<file path="src/rtl/prog_loader.sv">
// rtl/prog_loader.sv - byte-stream boot loader that fills PicoBlaze program RAM and gates cpu_reset
module prog_loader #(
    parameter int          MEM_DEPTH = 1024,
    parameter int          TIMEOUT   = 1000000,
    parameter bit          BOOT_HOLD = 1'b0,
    parameter logic [7:0]  SYNC_BYTE = 8'hA5
) (
    input  logic        clk,
    input  logic        reset,
    input  logic [7:0]  rx_data,
    input  logic        rx_valid,
    output logic [9:0]  mem_addr,
    output logic [17:0] mem_data,
    output logic [3:0]  mem_we,
    output logic        load_active,
    output logic        cpu_reset,
    output logic        done,
    output logic        error
);

    localparam int TW   = (TIMEOUT > 1) ? $clog2(TIMEOUT) : 1;
    localparam int TLIM = (TIMEOUT > 0) ? TIMEOUT - 1 : 0;

    typedef enum logic [2:0] {
        S_IDLE, S_LEN_HI, S_LEN_LO, S_B0, S_B1, S_B2, S_CSUM
    } state_t;

    state_t        state, state_n;
    logic [7:0]    len_hi_q;
    logic [10:0]   len_q;
    logic [10:0]   wcnt;
    logic [1:0]    b0_q;
    logic [7:0]    b1_q;
    logic [7:0]    csum;
    logic [TW-1:0] tcnt;

    logic          timeout_hit;
    logic          take;
    logic [10:0]   len_in;
    logic          len_bad;
    logic          last_word;
    logic          sum_ok;
    logic          ev_start, ev_write, ev_good, ev_abort;

    // Expiry is independent of rx_valid so a byte landing on the expiry cycle is dropped.
    assign timeout_hit = (TIMEOUT != 0) && (state != S_IDLE) && (tcnt == TW'(TLIM));
    assign take        = rx_valid && !timeout_hit;
    assign len_in      = {len_hi_q[2:0], rx_data};
    assign len_bad     = (len_hi_q[7:3] != 5'd0) || ({21'd0, len_in} > 32'(MEM_DEPTH));
    assign last_word   = (11'(wcnt + 11'd1) == len_q);
    assign sum_ok      = (8'(csum + rx_data) == 8'd0);

    always_ff @(posedge clk or posedge reset) begin
        if (reset) state <= S_IDLE;
        else       state <= state_n;
    end

    always_comb begin
        state_n = state;
        if (timeout_hit) begin
            state_n = S_IDLE;
        end else if (rx_valid) begin
            case (state)
                S_IDLE:   if (rx_data == SYNC_BYTE) state_n = S_LEN_HI;
                S_LEN_HI: state_n = S_LEN_LO;
                S_LEN_LO: begin
                    if (len_bad)              state_n = S_IDLE;
                    else if (len_in == 11'd0) state_n = S_CSUM;
                    else                      state_n = S_B0;
                end
                S_B0:     state_n = S_B1;
                S_B1:     state_n = S_B2;
                S_B2:     state_n = last_word ? S_CSUM : S_B0;
                S_CSUM:   state_n = S_IDLE;
                default:  state_n = S_IDLE;
            endcase
        end
    end

    always_comb begin
        ev_start = 1'b0;
        ev_write = 1'b0;
        ev_good  = 1'b0;
        ev_abort = 1'b0;
        if (timeout_hit) begin
            ev_abort = 1'b1;
        end else if (rx_valid) begin
            case (state)
                S_IDLE:   ev_start = (rx_data == SYNC_BYTE);
                S_LEN_LO: ev_abort = len_bad;
                S_B2:     ev_write = 1'b1;
                S_CSUM: begin
                    ev_good  = sum_ok;
                    ev_abort = !sum_ok;
                end
                default: ;
            endcase
        end
    end

    always_ff @(posedge clk or posedge reset) begin
        if (reset) begin
            mem_addr    <= '0;
            mem_data    <= '0;
            mem_we      <= 4'h0;
            load_active <= 1'b0;
            cpu_reset   <= BOOT_HOLD;
            done        <= 1'b0;
            error       <= 1'b0;
            len_hi_q    <= '0;
            len_q       <= '0;
            wcnt        <= '0;
            b0_q        <= '0;
            b1_q        <= '0;
            csum        <= '0;
            tcnt        <= '0;
        end else begin
            mem_we <= 4'h0;
            if (mem_we != 4'h0) mem_addr <= 10'(mem_addr + 10'd1);

            if (state == S_IDLE || rx_valid || timeout_hit) tcnt <= '0;
            else if (TIMEOUT != 0)                          tcnt <= TW'(tcnt + 1'b1);

            if (take && state != S_IDLE) csum <= 8'(csum + rx_data);
            if (take && state == S_LEN_HI) len_hi_q <= rx_data;
            if (take && state == S_LEN_LO) len_q    <= len_in;
            if (take && state == S_B0)     b0_q     <= rx_data[1:0];
            if (take && state == S_B1)     b1_q     <= rx_data;

            if (ev_start) begin
                load_active <= 1'b1;
                cpu_reset   <= 1'b1;
                done        <= 1'b0;
                error       <= 1'b0;
                csum        <= '0;
                wcnt        <= '0;
                mem_addr    <= '0;
            end
            if (ev_write) begin
                mem_data <= {b0_q, b1_q, rx_data};
                mem_we   <= 4'hF;
                wcnt     <= 11'(wcnt + 11'd1);
            end
            if (ev_good) begin
                done        <= 1'b1;
                load_active <= 1'b0;
                cpu_reset   <= 1'b0;
            end
            // cpu_reset is left asserted: the RAM holds a partial image.
            if (ev_abort) begin
                error       <= 1'b1;
                load_active <= 1'b0;
            end
        end
    end

endmodule

</file>
<file path="config.mk">
export PLATFORM = ihp-sg13g2
export DESIGN_NAME = prog_loader
export DESIGN_NICKNAME = d
export VERILOG_FILES = /design/src/rtl/prog_loader.sv
export SDC_FILE = /design/constraint.sdc
export NUM_CORES = 1
export LEC_CHECK = 0
export ABC_AREA = 1
export BUFFER_PORTS_ARGS = -buffer_cell sg13g2_buf_4
export CAP_MARGIN = 20
export CORE_MARGIN = 25
export CORE_UTILIZATION = 54
export CTS_BUF_LIST = sg13g2_buf_4
export DETAILED_ROUTE_END_ITERATION = 10
export PLACE_DENSITY = 0.79
export SLEW_MARGIN = 20
export SYNTH_ARGS = -nofsm -noshare
export SYNTH_HDL_FRONTEND = slang
export SYNTH_SLANG_ARGS = --single-unit
</file>
<file path="constraint.sdc">
create_clock -name clk -period 2.4 [get_ports clk]
set_input_delay 0.48 -clock clk [delete_from_list [all_inputs] [get_ports clk]]
set_output_delay 0.48 -clock clk [all_outputs]
set_load 0.02 [all_outputs]
</file>
==> results of run 1 <==
-- power groups by stage --
| stage | logic (mW) | clock network, mW | registers (mW) |
|---|---|---|---|
| floorplan | 0.700 | 0 | 3.34 |
| global placement | 1.17 | 0 | 3.29 |
| detailed placement | 1.21 | 0 | 3.31 |
| CTS | 1.22 | 0.657 | 3.27 |
| global route | 1.35 | 0.723 | 3.31 |
| finish | 1.21 | 0.640 | 3.27 |
-- logic make-up (layout without fill, tap and decap cells) --
logic type                count (synthesis)  count (layout)  synth area share [%]
AOI/OAI and AO/OA                        75              75                  7.63
DFF                                     104             104                  56.8
muxes                                    10              10                  2.02
xor gates and xnor gates                 28              28                  4.53
buffers and inverters                    86             176                  5.71
and+or+nand+nor                         254             254                  23.3
-- layer usage --
metal	global-route usage, %	vias up	wire length, µm
Metal5	0	-	121
Metal4	0	8	434
Metal3	10.1	83	6130
Metal2	18.1	1746	8560
Metal1	-	2038	-
-- cell type report --
cell class,count,area (µm²)
clock buffers,17,247
clock inverters,8,43.5
fillers,807,5930
inverters,69,377
multi-input cells,367,3360
flip-flops and latches,104,5090
repair buffers,82,933
-- metrics by stage --
step | cells | utilization [%] | worst slack (ps) | total power, mW
floorplan | 557 | - | 802 | 4.04
global placement | 622 | 61.1 | 565 | 4.45
detailed placement | 622 | 61.1 | 538 | 4.52
CTS | 647 | 62.9 | 538 | 5.15
global route | 647 | 62.9 | 298 | 5.38
finish | 647 | 62.9 | 536 | 5.12
-- state kept, by name, indices dropped and copies added (netlist names), 2 cells and up --
name	count
mem_data	18
csum	8
b1_q	8
tcnt	20
len_hi_q	8
wcnt	11
b0_q	2
len_q	11
mem_addr	10
state	3
-- worst min path at each step --
stage	start	end	slack, ps
floorplan	tcnt[0]$_DFF_PP0_	tcnt[0]$_DFF_PP0_	260
global placement	tcnt[0]$_DFF_PP0_	tcnt[0]$_DFF_PP0_	270
detailed placement	tcnt[0]$_DFF_PP0_	tcnt[0]$_DFF_PP0_	280
CTS	tcnt[0]$_DFF_PP0_	tcnt[0]$_DFF_PP0_	290
global route	tcnt[0]$_DFF_PP0_	tcnt[0]$_DFF_PP0_	310
finish	tcnt[0]$_DFF_PP0_	tcnt[0]$_DFF_PP0_	290
-- placed cells by master, fill, tap and decap left out --
master	count
xor2_1	15
or2_1	1
nor3_2	1
mux2_1	10
nand4_1	3
buf_1	34
inv_1	76
xnor2_1	13
o21ai_1	67
nand3_1	10
nor3_1	35
nor4_1	6
nand2b_1	10
a21oi_1	7
a21o_1	1
nor2_1	44
and2_1	3
dfrbpq_1	104
nor2_2	5
nor2b_2	5
buf_4	63
inv_2	1
nand2_1	117
nand2_2	6
buf_2	2
nor2b_1	5
nand3b_1	3
==> results by group, run 1 <==
Global routing
  • Largest net degree at the start of global routing: 17
  • Total gr overflow: 0
  • All-layer global routing usage: 6.83%
  • Number of global-route vias before repair: 3,963
  • Initial antenna violation count: 0
  • First-pass GRT wire length: 25.0 mm

Worst setup path
  • R2R Path End: tcnt[19]$_DFF_PP0_
  • R2r setup slk: 540 ps
  • Crit path depth: 17
  • CP startpoint: tcnt[0]$_DFF_PP0_
  • CP cell instances: nand2_2 > nor2b_2 > nand2_2 > nor2b_2 > nand2_2 > nor2_2 > nand2_2 > nor2b_2 > nand2_2 > nor2b_2 > nand2_2 > nor2b_2 > nand3_1 > nor3_2 > and2_1 > nor2_2 > nor2_2
  • Startpoint types: flop
  • WP data arrival: 2040 ps
  • Worst path top cell family by delay: simple AND/OR/NAND/NOR gates
  • FF-to-FF Start: tcnt[0]$_DFF_PP0_
  • Critical path type: reg -> reg
  • Bufs and invs on worst path: 0
  • Req. time, crit path: 2580 ps
  • Crit path to: tcnt[19]$_DFF_PP0_
  • Slowest stage delay, CP: 210 ps
  • CP max stage cell: dfrbpq_1
  • Worst-path fanout max: 4
  • Worst reg2reg path depth: 17
  • Critical Path End Type: flop
  • Most used cell along the critical path: nand2_2

Floorplanning
  • Core footprint: 16,000 µm²
  • DIE WIDTH: 179 µm
  • Ports: 47
  • Die Ht: 179 µm
  • Die Footprint: 32,000 µm²
  • Tap Count: 0
  • Initial core utilization: 56.1%
  • Row cnt: 33

Min path
  • Hold Path Depth: 1
  • Hold WC Path Type: reg -> reg

Power and ir drop
  • Int Power: 3.85 mW
  • Leak: 425 nW
  • PD cells: 509 nW/µm²
  • Switch Pwr: 1.27 mW
  • Clk pwr share: 12.5%
  • Sequential Power Share: 63.9%
  • Sw Share: 24.8%
  • Worst vdd ir: 6.35 mV
  • Logic pwr share: 23.6%

Clocking
  • CTS Sinks: 104
  • Clk slew on worst S/H paths: 50 ps
  • Root Driver: buf_4
  • CTS tree: done
  • Insertion delay to the later sink of the worst-skew pair: 290 ps
  • Setup Fix Bufs, Post-CTS: 0
  • H-tree depth: 4
  • Post-cts resize count: 0
  • Clock tree buffer depth: 2
  • Total CTS buffers: 17
  • CTS Hold Bufs: 0

Synth
  • Count leader, synth: nand2_1
  • Leading area contributor after synthesis: dfrbpq_1
  • Cell count after synthesis: 557
  • Cell variety after synth: 26
  • YS warnings: 1
  • Primary FF master, synth: dfrbpq_1
  • Synth top cells by count: 117 x nand2_1, 104 x dfrbpq_1, 69 x inv_1
  • Syn_nets: 568
  • Top cells by area, synth: dfrbpq_1 57%, nand2_1 9.5%, o21ai_1 6.8%, inv_1 4.2%, nor2_1 3.6%
  • Top cell type's share of synthesized area: 56.8%
  • Syn Area/Cell: 16.1 µm²
  • Synth Register Bits: 104
  • Post-Syn Area: 8960 µm²
  • Sequential fraction of the synthesis area: 56.8%

STA
  • RSZ-0062 raised after global routing: no
  • Max Fclk: 0.536 GHz
  • Max-fanout violation count: 1
  • Least-Margin Pin Slew: 334 ps
  • Min Tclk post-route: 1860 ps
  • Worst Skew: 8.19 ps
  • Hold Slack: 289 ps
  • Final setup vio count: 0
  • Final setup TNS: 0 ps
  • Final hold vios: 0
  • Normalized max-slew margin: 86.7%
  • Final Max Tran Viols: 0
  • Fin crit share: 77.7%

Detailed routing
  • Remaining DRCs: 0
  • Final WL: 15.2 mm
  • DR vias: 3,875
  • Vias/cell: 5.99
  • 1st-pass router iterations: 4
  • DR iter-0 viols: 226
  • ANT nets after route: 0
  • WL/cell: 23.6 µm

Placement
  • DP Wirelength: 12.0 mm
  • Area after DPL: 9760 µm²
  • Port-buffer cells: 46
  • Global placer's final weighted congestion: 0.512

Outcome
  • Failing checks: max-fanout violations
  • Status: complete, but fails checks

Layout
  • Inserted Diodes: 0
  • Fin nets: 652
  • Layout cell share with drive strength beyond 1: 12.8%
  • Area growth from synthesis to layout: 12.1%
  • Final instance area: 10,100 µm²

Job
  • Max Cap Violations: 0
Note: power is estimated with default switching activity, not from simulation.
==> inputs of run 2 (changes only) <==
--- a/config.mk
+++ b/config.mk
@@ -5,11 +5,11 @@
 export SDC_FILE = /design/constraint.sdc
 export NUM_CORES = 1
 export LEC_CHECK = 0
-export ABC_AREA = 1
+export ABC_AREA = 0
 export BUFFER_PORTS_ARGS = -buffer_cell sg13g2_buf_4
 export CAP_MARGIN = 20
 export CORE_MARGIN = 25
-export CORE_UTILIZATION = 54
+export CORE_UTILIZATION = 55
 export CTS_BUF_LIST = sg13g2_buf_4
 export DETAILED_ROUTE_END_ITERATION = 10
 export PLACE_DENSITY = 0.79
==> constraint.sdc (replaced) <==
create_clock -name clk -period 1.5 [get_ports clk]
set_input_delay 0.3 -clock clk [delete_from_list [all_inputs] [get_ports clk]]
set_output_delay 0.3 -clock clk [all_outputs]
set_load 0.02 [all_outputs]
==> results by group, run 2 <==
Layout
  • Leading cell types in the layout, fill and taps excluded: 89 x dfrbpq_1, 78 x buf_1, 69 x buf_4, 57 x nor2_1, 47 x o21ai_1
  • Utilization after layout: 65.3%
  • Area growth from synthesis to layout: 16.1%
  • Layout Cells excl Fill: 698
  • Layout cell share with drive strength beyond 1: 20.2%
  • Inserted Diodes: 0
  • Most common cell after layout, fill and taps aside: dfrbpq_1
  • Max reg flops: 20
  • Largest reg by FF count: tcnt
  • Fin nets: 703
  • Leading registers by flop count: tcnt x20, mem_data x18

Synth
  • YS warnings: 1
  • Syn Area/Cell: 17.9 µm²
  • Cell count after synthesis: 558
  • Top cells by area, synth: dfrbpq_1 51%, mux2_1 6.9%, nor2_1 4.4%, o21ai_1 4.3%, xor2_1 3.6%
  • Top cell type's share of synthesized area: 50.9%
  • Primary FF master, synth: dfrbpq_1
  • Syn_nets: 569
  • Synth Register Bits: 104
  • Sequential fraction of the synthesis area: 50.9%
  • Post-Syn Area: 10,000 µm²
  • Cell variety after synth: 37
  • Leading area contributor after synthesis: dfrbpq_1
  • Synth top cells by count: 104 x dfrbpq_1, 61 x nor2_1, 47 x o21ai_1
  • Count leader, synth: dfrbpq_1

Floorplanning
  • Ports: 47
  • Die Footprint: 34,200 µm²
  • Tap Count: 0
  • Row cnt: 35
  • Die Ht: 185 µm
  • Initial core utilization: 56.2%
  • DIE WIDTH: 185 µm
  • Core footprint: 17,800 µm²

Min path
  • Hold Path Depth: 3
  • Hold WC Path Type: in -> reg

Worst setup path
  • Req. time, crit path: 1680 ps
  • Critical path type: reg -> reg
  • Most used cell along the critical path: a221oi_1
  • Bufs and invs on worst path: 1
  • Startpoint types: flop
  • Worst reg2reg path depth: 8
  • CP cell instances: or2_1 > a221oi_1 > a221oi_1 > o21ai_1 > buf_2 > and3_1 > nor4_2 > or4_1
  • Worst-path fanout max: 7
  • Critical Path End Type: flop
  • Slowest stage delay, CP: 220 ps
  • Crit path depth: 8
  • CP max stage cell: dfrbpq_2
  • WP data arrival: 1690 ps
  • Worst path top cell family by delay: simple AND/OR/NAND/NOR gates

Clocking
  • CTS tree: done
  • CTS Sinks: 104
  • Clock tree buffer depth: 2
  • Clk slew on worst S/H paths: 60 ps
  • Insertion delay to the later sink of the worst-skew pair: 300 ps
  • H-tree depth: 4
  • Total CTS buffers: 17
  • Root Driver: buf_4

Detailed routing
  • WL/cell: 26.0 µm
  • Final WL: 18.1 mm
  • 1st-pass router iterations: 5
  • ANT nets after route: 0
  • DR iter-0 viols: 358
  • WL Metal4: 909 µm
  • Metal3 wire length: 7.43 mm
  • WL Metal2: 9.79 mm
  • Remaining DRCs: 0
  • Vias/cell: 6.38
  • DR vias: 4,455

Power and ir drop
  • Leak: 458 nW
  • Worst vdd ir: 7.39 mV
  • PD cells: 759 nW/µm²
  • Overall power: 8.80 mW

STA
  • RSZ-0062 raised after global routing: yes
  • Final setup margin: -10.5 ps
  • Final setup vio count: 1
  • Final hold vios: 0
  • Fin crit share: 101%
  • Min Tclk post-route: 1510 ps
  • Normalized max-slew margin: 81.1%
  • Max-fanout violation count: 1
  • Worst Skew: 9.27 ps
  • Max Fclk: 0.662 GHz
  • Least-Margin Pin Slew: 473 ps
  • Final Max Tran Viols: 0

Global routing
  • All-layer global routing usage: 7.07%
  • Largest net degree at the start of global routing: 17
  • First-pass GRT wire length: 28.3 mm
  • Number of global-route vias before repair: 4,473
  • Initial antenna violation count: 0
  • Total gr overflow: 0

Outcome
  • Status: complete, but fails checks
  • Failing checks: max-fanout violations, negative setup slack

Placement
  • Port-buffer cells: 46
  • Dpl cells: 652
  • Global placer's final weighted congestion: 0.531
  • DP Wirelength: 13.6 mm

Job
  • Max Cap Violations: 0
-- run 2: cell count changes after synthesis, sizes merged, moves of 11 or more --
cell and change:
nand2 -79, inv -51, mux2 +30, buf +29
nor3 -26, o21ai -20, nor2 +12, a21o +11
xnor2 +11
-- run 2: what timing repair did --
| action | CTS | global route |
|---|---|---|
| setup buffers | 0 | 23 |
| setup endpoints to repair | 14 | 64 |
| hold buffers | 0 | 0 |
| resized for setup | 1 | 57 |
| pin swaps | 0 | 25 |
| gates cloned | 0 | 0 |
-- run 2: final timing paths --
check	endpoint	slack, ps	start
hold / removal	len_q[6]$_DFFE_PP0P_	190	rx_data[6]
min in group asynchronous	mem_addr[8]$_DFFE_PP0P_	270	reset
setup / recovery	csum[7]$_DFFE_PP0P_	-10	csum[1]$_DFFE_PP0P_
setup reg to reg	csum[7]$_DFFE_PP0P_	-10	csum[1]$_DFFE_PP0P_
hold reg to reg	b1_q[0]$_DFFE_PP0P_	290	b1_q[0]$_DFFE_PP0P_
max in group asynchronous	tcnt[8]$_DFF_PP0_	770	reset
-- run 2: logic make-up after synthesis --
kind of cell / count (synthesis) / share of synthesized area (%)
simple gates: 219 / 19.8
flops: 104 / 50.9
compound gates: 82 / 8.38
buf+inv: 64 / 6.50
xor+xnor: 49 / 7.11
mux: 40 / 7.29
-- run 2: final cells by class --
cell class / count / area [µm²]
Fill cell: 862 / 6170
Sequential cell: 104 / 5120
Multi-Input combinational cell: 390 / 4360
Timing Repair Buffer: 161 / 1730
Clock buffer: 17 / 247
Inverter: 18 / 102
Clock inverter: 8 / 43.5
-- run 2: metrics by stage --
step | instance area, µm² | setup TNS [ps] | setup slack, ps | hold slack [ps]
after global routing | 11600 | -1180 | -113 | 181
after CTS | 11200 | 0 | 21.7 | 183
after floorplan | 10000 | -27.1 | -27.1 | 261
after global placement | 10900 | -224 | -54.7 | 275
after detailed placement | 10900 | -415 | -81.8 | 282
final | 11600 | -10.5 | -10.5 | 194
-- run 2: worst register-to-register path: cells and delay by family (launching register included) --
family | cells | stage delay, ps
simple gates | 4 | 550
flops | 1 | 220
buf+inv | 1 | 140
compound gates | 3 | 510
-- run 2: routing by layer --
metal	share of wire, %	GRT usage (%)	vias to the layer above
Metal2	54	18.3	2024
Metal4	5.0	0.238	2
Metal3	41	10.6	170
Metal1	-	-	2259
Metal5	0.044	0	-
-- run 2: power breakdown --
group,internal [mW],switching (mW)
clock network,0.431,0.602
registers,4.93,0.442
logic,1.27,1.13
total,6.63,2.17
==> inputs of run 3 (changes only) <==
--- a/config.mk
+++ b/config.mk
@@ -10,7 +10,7 @@
 export CAP_MARGIN = 20
 export CORE_MARGIN = 25
 export CORE_UTILIZATION = 55
-export CTS_BUF_LIST = sg13g2_buf_4
+export CTS_BUF_LIST = sg13g2_buf_4 sg13g2_buf_8
 export DETAILED_ROUTE_END_ITERATION = 10
 export PLACE_DENSITY = 0.79
 export SLEW_MARGIN = 20
==> results by group, run 3 (synthesis gave the netlist of run 2 again) <==
STA
  • Max-fanout violation count: 1
  • Final Max Tran Viols: 0
  • Max Fclk: 0.675 GHz
  • Final hold vios: 0
  • RSZ-0062 raised after global routing: yes
  • Worst Skew: 6.13 ps
  • Final setup vio count: 0
  • Normalized max-slew margin: 81.2%
  • Min Tclk post-route: 1480 ps
  • Hold Slack: 159 ps
  • Least-Margin Pin Slew: 471 ps
  • Fin crit share: 98.7%

Worst setup path
  • Bufs and invs on worst path: 1
  • CP startpoint: csum[1]$_DFFE_PP0P_
  • WP data arrival: 1700 ps
  • Startpoint types: flop
  • Worst path top cell family by delay: compound AO/OA/AOI/OAI gates
  • FF-to-FF Start: csum[1]$_DFFE_PP0P_
  • CP cell instances: or2_1 > a221oi_1 > a221oi_1 > o21ai_1 > buf_2 > and3_1 > nor4_1 > or4_1
  • Worst reg2reg path depth: 8
  • Worst-path fanout max: 7
  • CP max stage cell: dfrbpq_2
  • R2R Path End: csum[7]$_DFFE_PP0P_
  • Req. time, crit path: 1720 ps
  • Most used cell along the critical path: a221oi_1
  • Critical path type: reg -> reg
  • Critical Path End Type: flop
  • Slowest stage delay, CP: 220 ps
  • R2r setup slk: 20 ps

Outcome
  • Failing checks: max-fanout violations
  • Status: complete, but fails checks

Floorplanning
  • Row cnt: 35
  • Initial core utilization: 56.2%
  • Ports: 47
  • Die Ht: 185 µm
  • Core footprint: 17,800 µm²
  • DIE WIDTH: 185 µm
  • Die Footprint: 34,200 µm²
  • Tap Count: 0

Global routing
  • Number of global-route vias before repair: 4,453
  • Total gr overflow: 0
  • Largest net degree at the start of global routing: 17
  • All-layer global routing usage: 7.09%
  • First-pass GRT wire length: 28.3 mm
  • Initial antenna violation count: 0

Job
  • Max Cap Violations: 0

Detailed routing
  • Final WL: 17.8 mm
  • ANT nets after route: 0
  • DR vias: 4,401
  • WL/cell: 25.8 µm
  • Vias/cell: 6.36
  • 1st-pass router iterations: 4
  • DR iter-0 viols: 324
  • Remaining DRCs: 0

Placement
  • Port-buffer cells: 46
  • Area after DPL: 10,900 µm²
  • DP Wirelength: 13.6 mm
  • Global placer's final weighted congestion: 0.531

Min path
  • Min-delay src: rx_data[6]
  • Hold WC Path Type: in -> reg
  • Hold Path Depth: 3
  • Hold Path Sink: len_q[6]$_DFFE_PP0P_

Clocking
  • Clock tree buffer depth: 2
  • Clk slew on worst S/H paths: 40 ps
  • H-tree depth: 4
  • Root Driver: buf_4
  • Total CTS buffers: 17
  • CTS Sinks: 104
  • Insertion delay to the later sink of the worst-skew pair: 340 ps
  • CTS Hold Bufs: 0
  • CTS tree: done

Power and ir drop
  • PD cells: 790 nW/µm²
  • Leak: 454 nW
  • Worst vdd ir: 11.4 mV

Layout
  • Max reg flops: 20
  • Largest reg by FF count: tcnt
  • Most common cell after layout, fill and taps aside: dfrbpq_1
  • Layout cell share with drive strength beyond 1: 19.7%
  • Filler cells: 868
  • Inserted Diodes: 0
  • Fin nets: 697
  • Final instance area: 11,700 µm²
  • Area growth from synthesis to layout: 16.8%
  • Leading cell types in the layout, fill and taps excluded: 90 x dfrbpq_1, 75 x buf_1, 56 x nor2_1, 52 x buf_4, 47 x o21ai_1
  • Leading registers by flop count: tcnt x20, mem_data x18
run 3: cell count changes in the layout (fill, tap and decap cells not counted), moves of 2 or more:
cell,delta
buf_1,-3
nor4_2,-2
nor4_1,+2
buf_4,-17
buf_8,+14
run 3: metal layers:
layer | up-vias | global-route usage [%] | wire, µm
Metal4 | 2 | 0.318 | 993
Metal3 | 152 | 10.5 | 7380
Metal1 | 2255 | - | -
Metal2 | 1992 | 18.4 | 9430
Metal5 | - | 0 | 25
run 3: tightest hold or removal path: stages:
cell	delay (ps)
buf_4	80
nand2_1	40
o21ai_1	40
run 3: final cells by class:
type                            count  area [µm²]  area share [%]
Clock buffer                       17         392            3.35
Clock inverter                      8        43.5           0.373
Inverter                           18         102           0.870
Multi-Input combinational cell    390        4340            37.2
Sequential cell                   104        5120            43.8
Timing Repair Buffer              155        1690            14.4
run 3: how the worst max path moves through the flow:
stage                                         end  cells after the start
after global placement           done$_DFFE_PP0P_                     10
after floorplan                  done$_DFFE_PP0P_                      9
after detailed placement         done$_DFFE_PP0P_                     10
after CTS                 mem_data[0]$_DFFE_PP0P_                      9
final                         csum[7]$_DFFE_PP0P_                      8
after global routing             done$_DFFE_PP0P_                      9
run 3: per-stage QoR:
step / cells / power (mW) / setup WS (ps) / setup TNS (ps) / utilization (%)
after detailed placement: 652 / 7.68 / -81.8 / -415 / 61.2
after global placement: 652 / 7.57 / -54.7 / -224 / 61.2
after global routing: 692 / 9.68 / -91.3 / -795 / 65.7
after floorplan: 558 / 6.84 / -27.1 / -27.1 / -
after CTS: 677 / 9.19 / 22.4 / 0 / 63.7
final: 692 / 9.24 / 18.8 / 0 / 65.7
run 3: timing repair:
action	CTS	global route
gates resized for setup	1	54
setup buffers	0	17
cloned	0	0
endpoints found under the hold margin	0	0
pin swaps	0	25
endpoints found under the setup margin	14	62
run 3: power breakdown:
part / total (mW) / switching [mW] / internal (mW)
logic: 2.36 / 1.10 / 1.25
clock network: 1.49 / 0.669 / 0.821
registers: 5.39 / 0.442 / 4.95
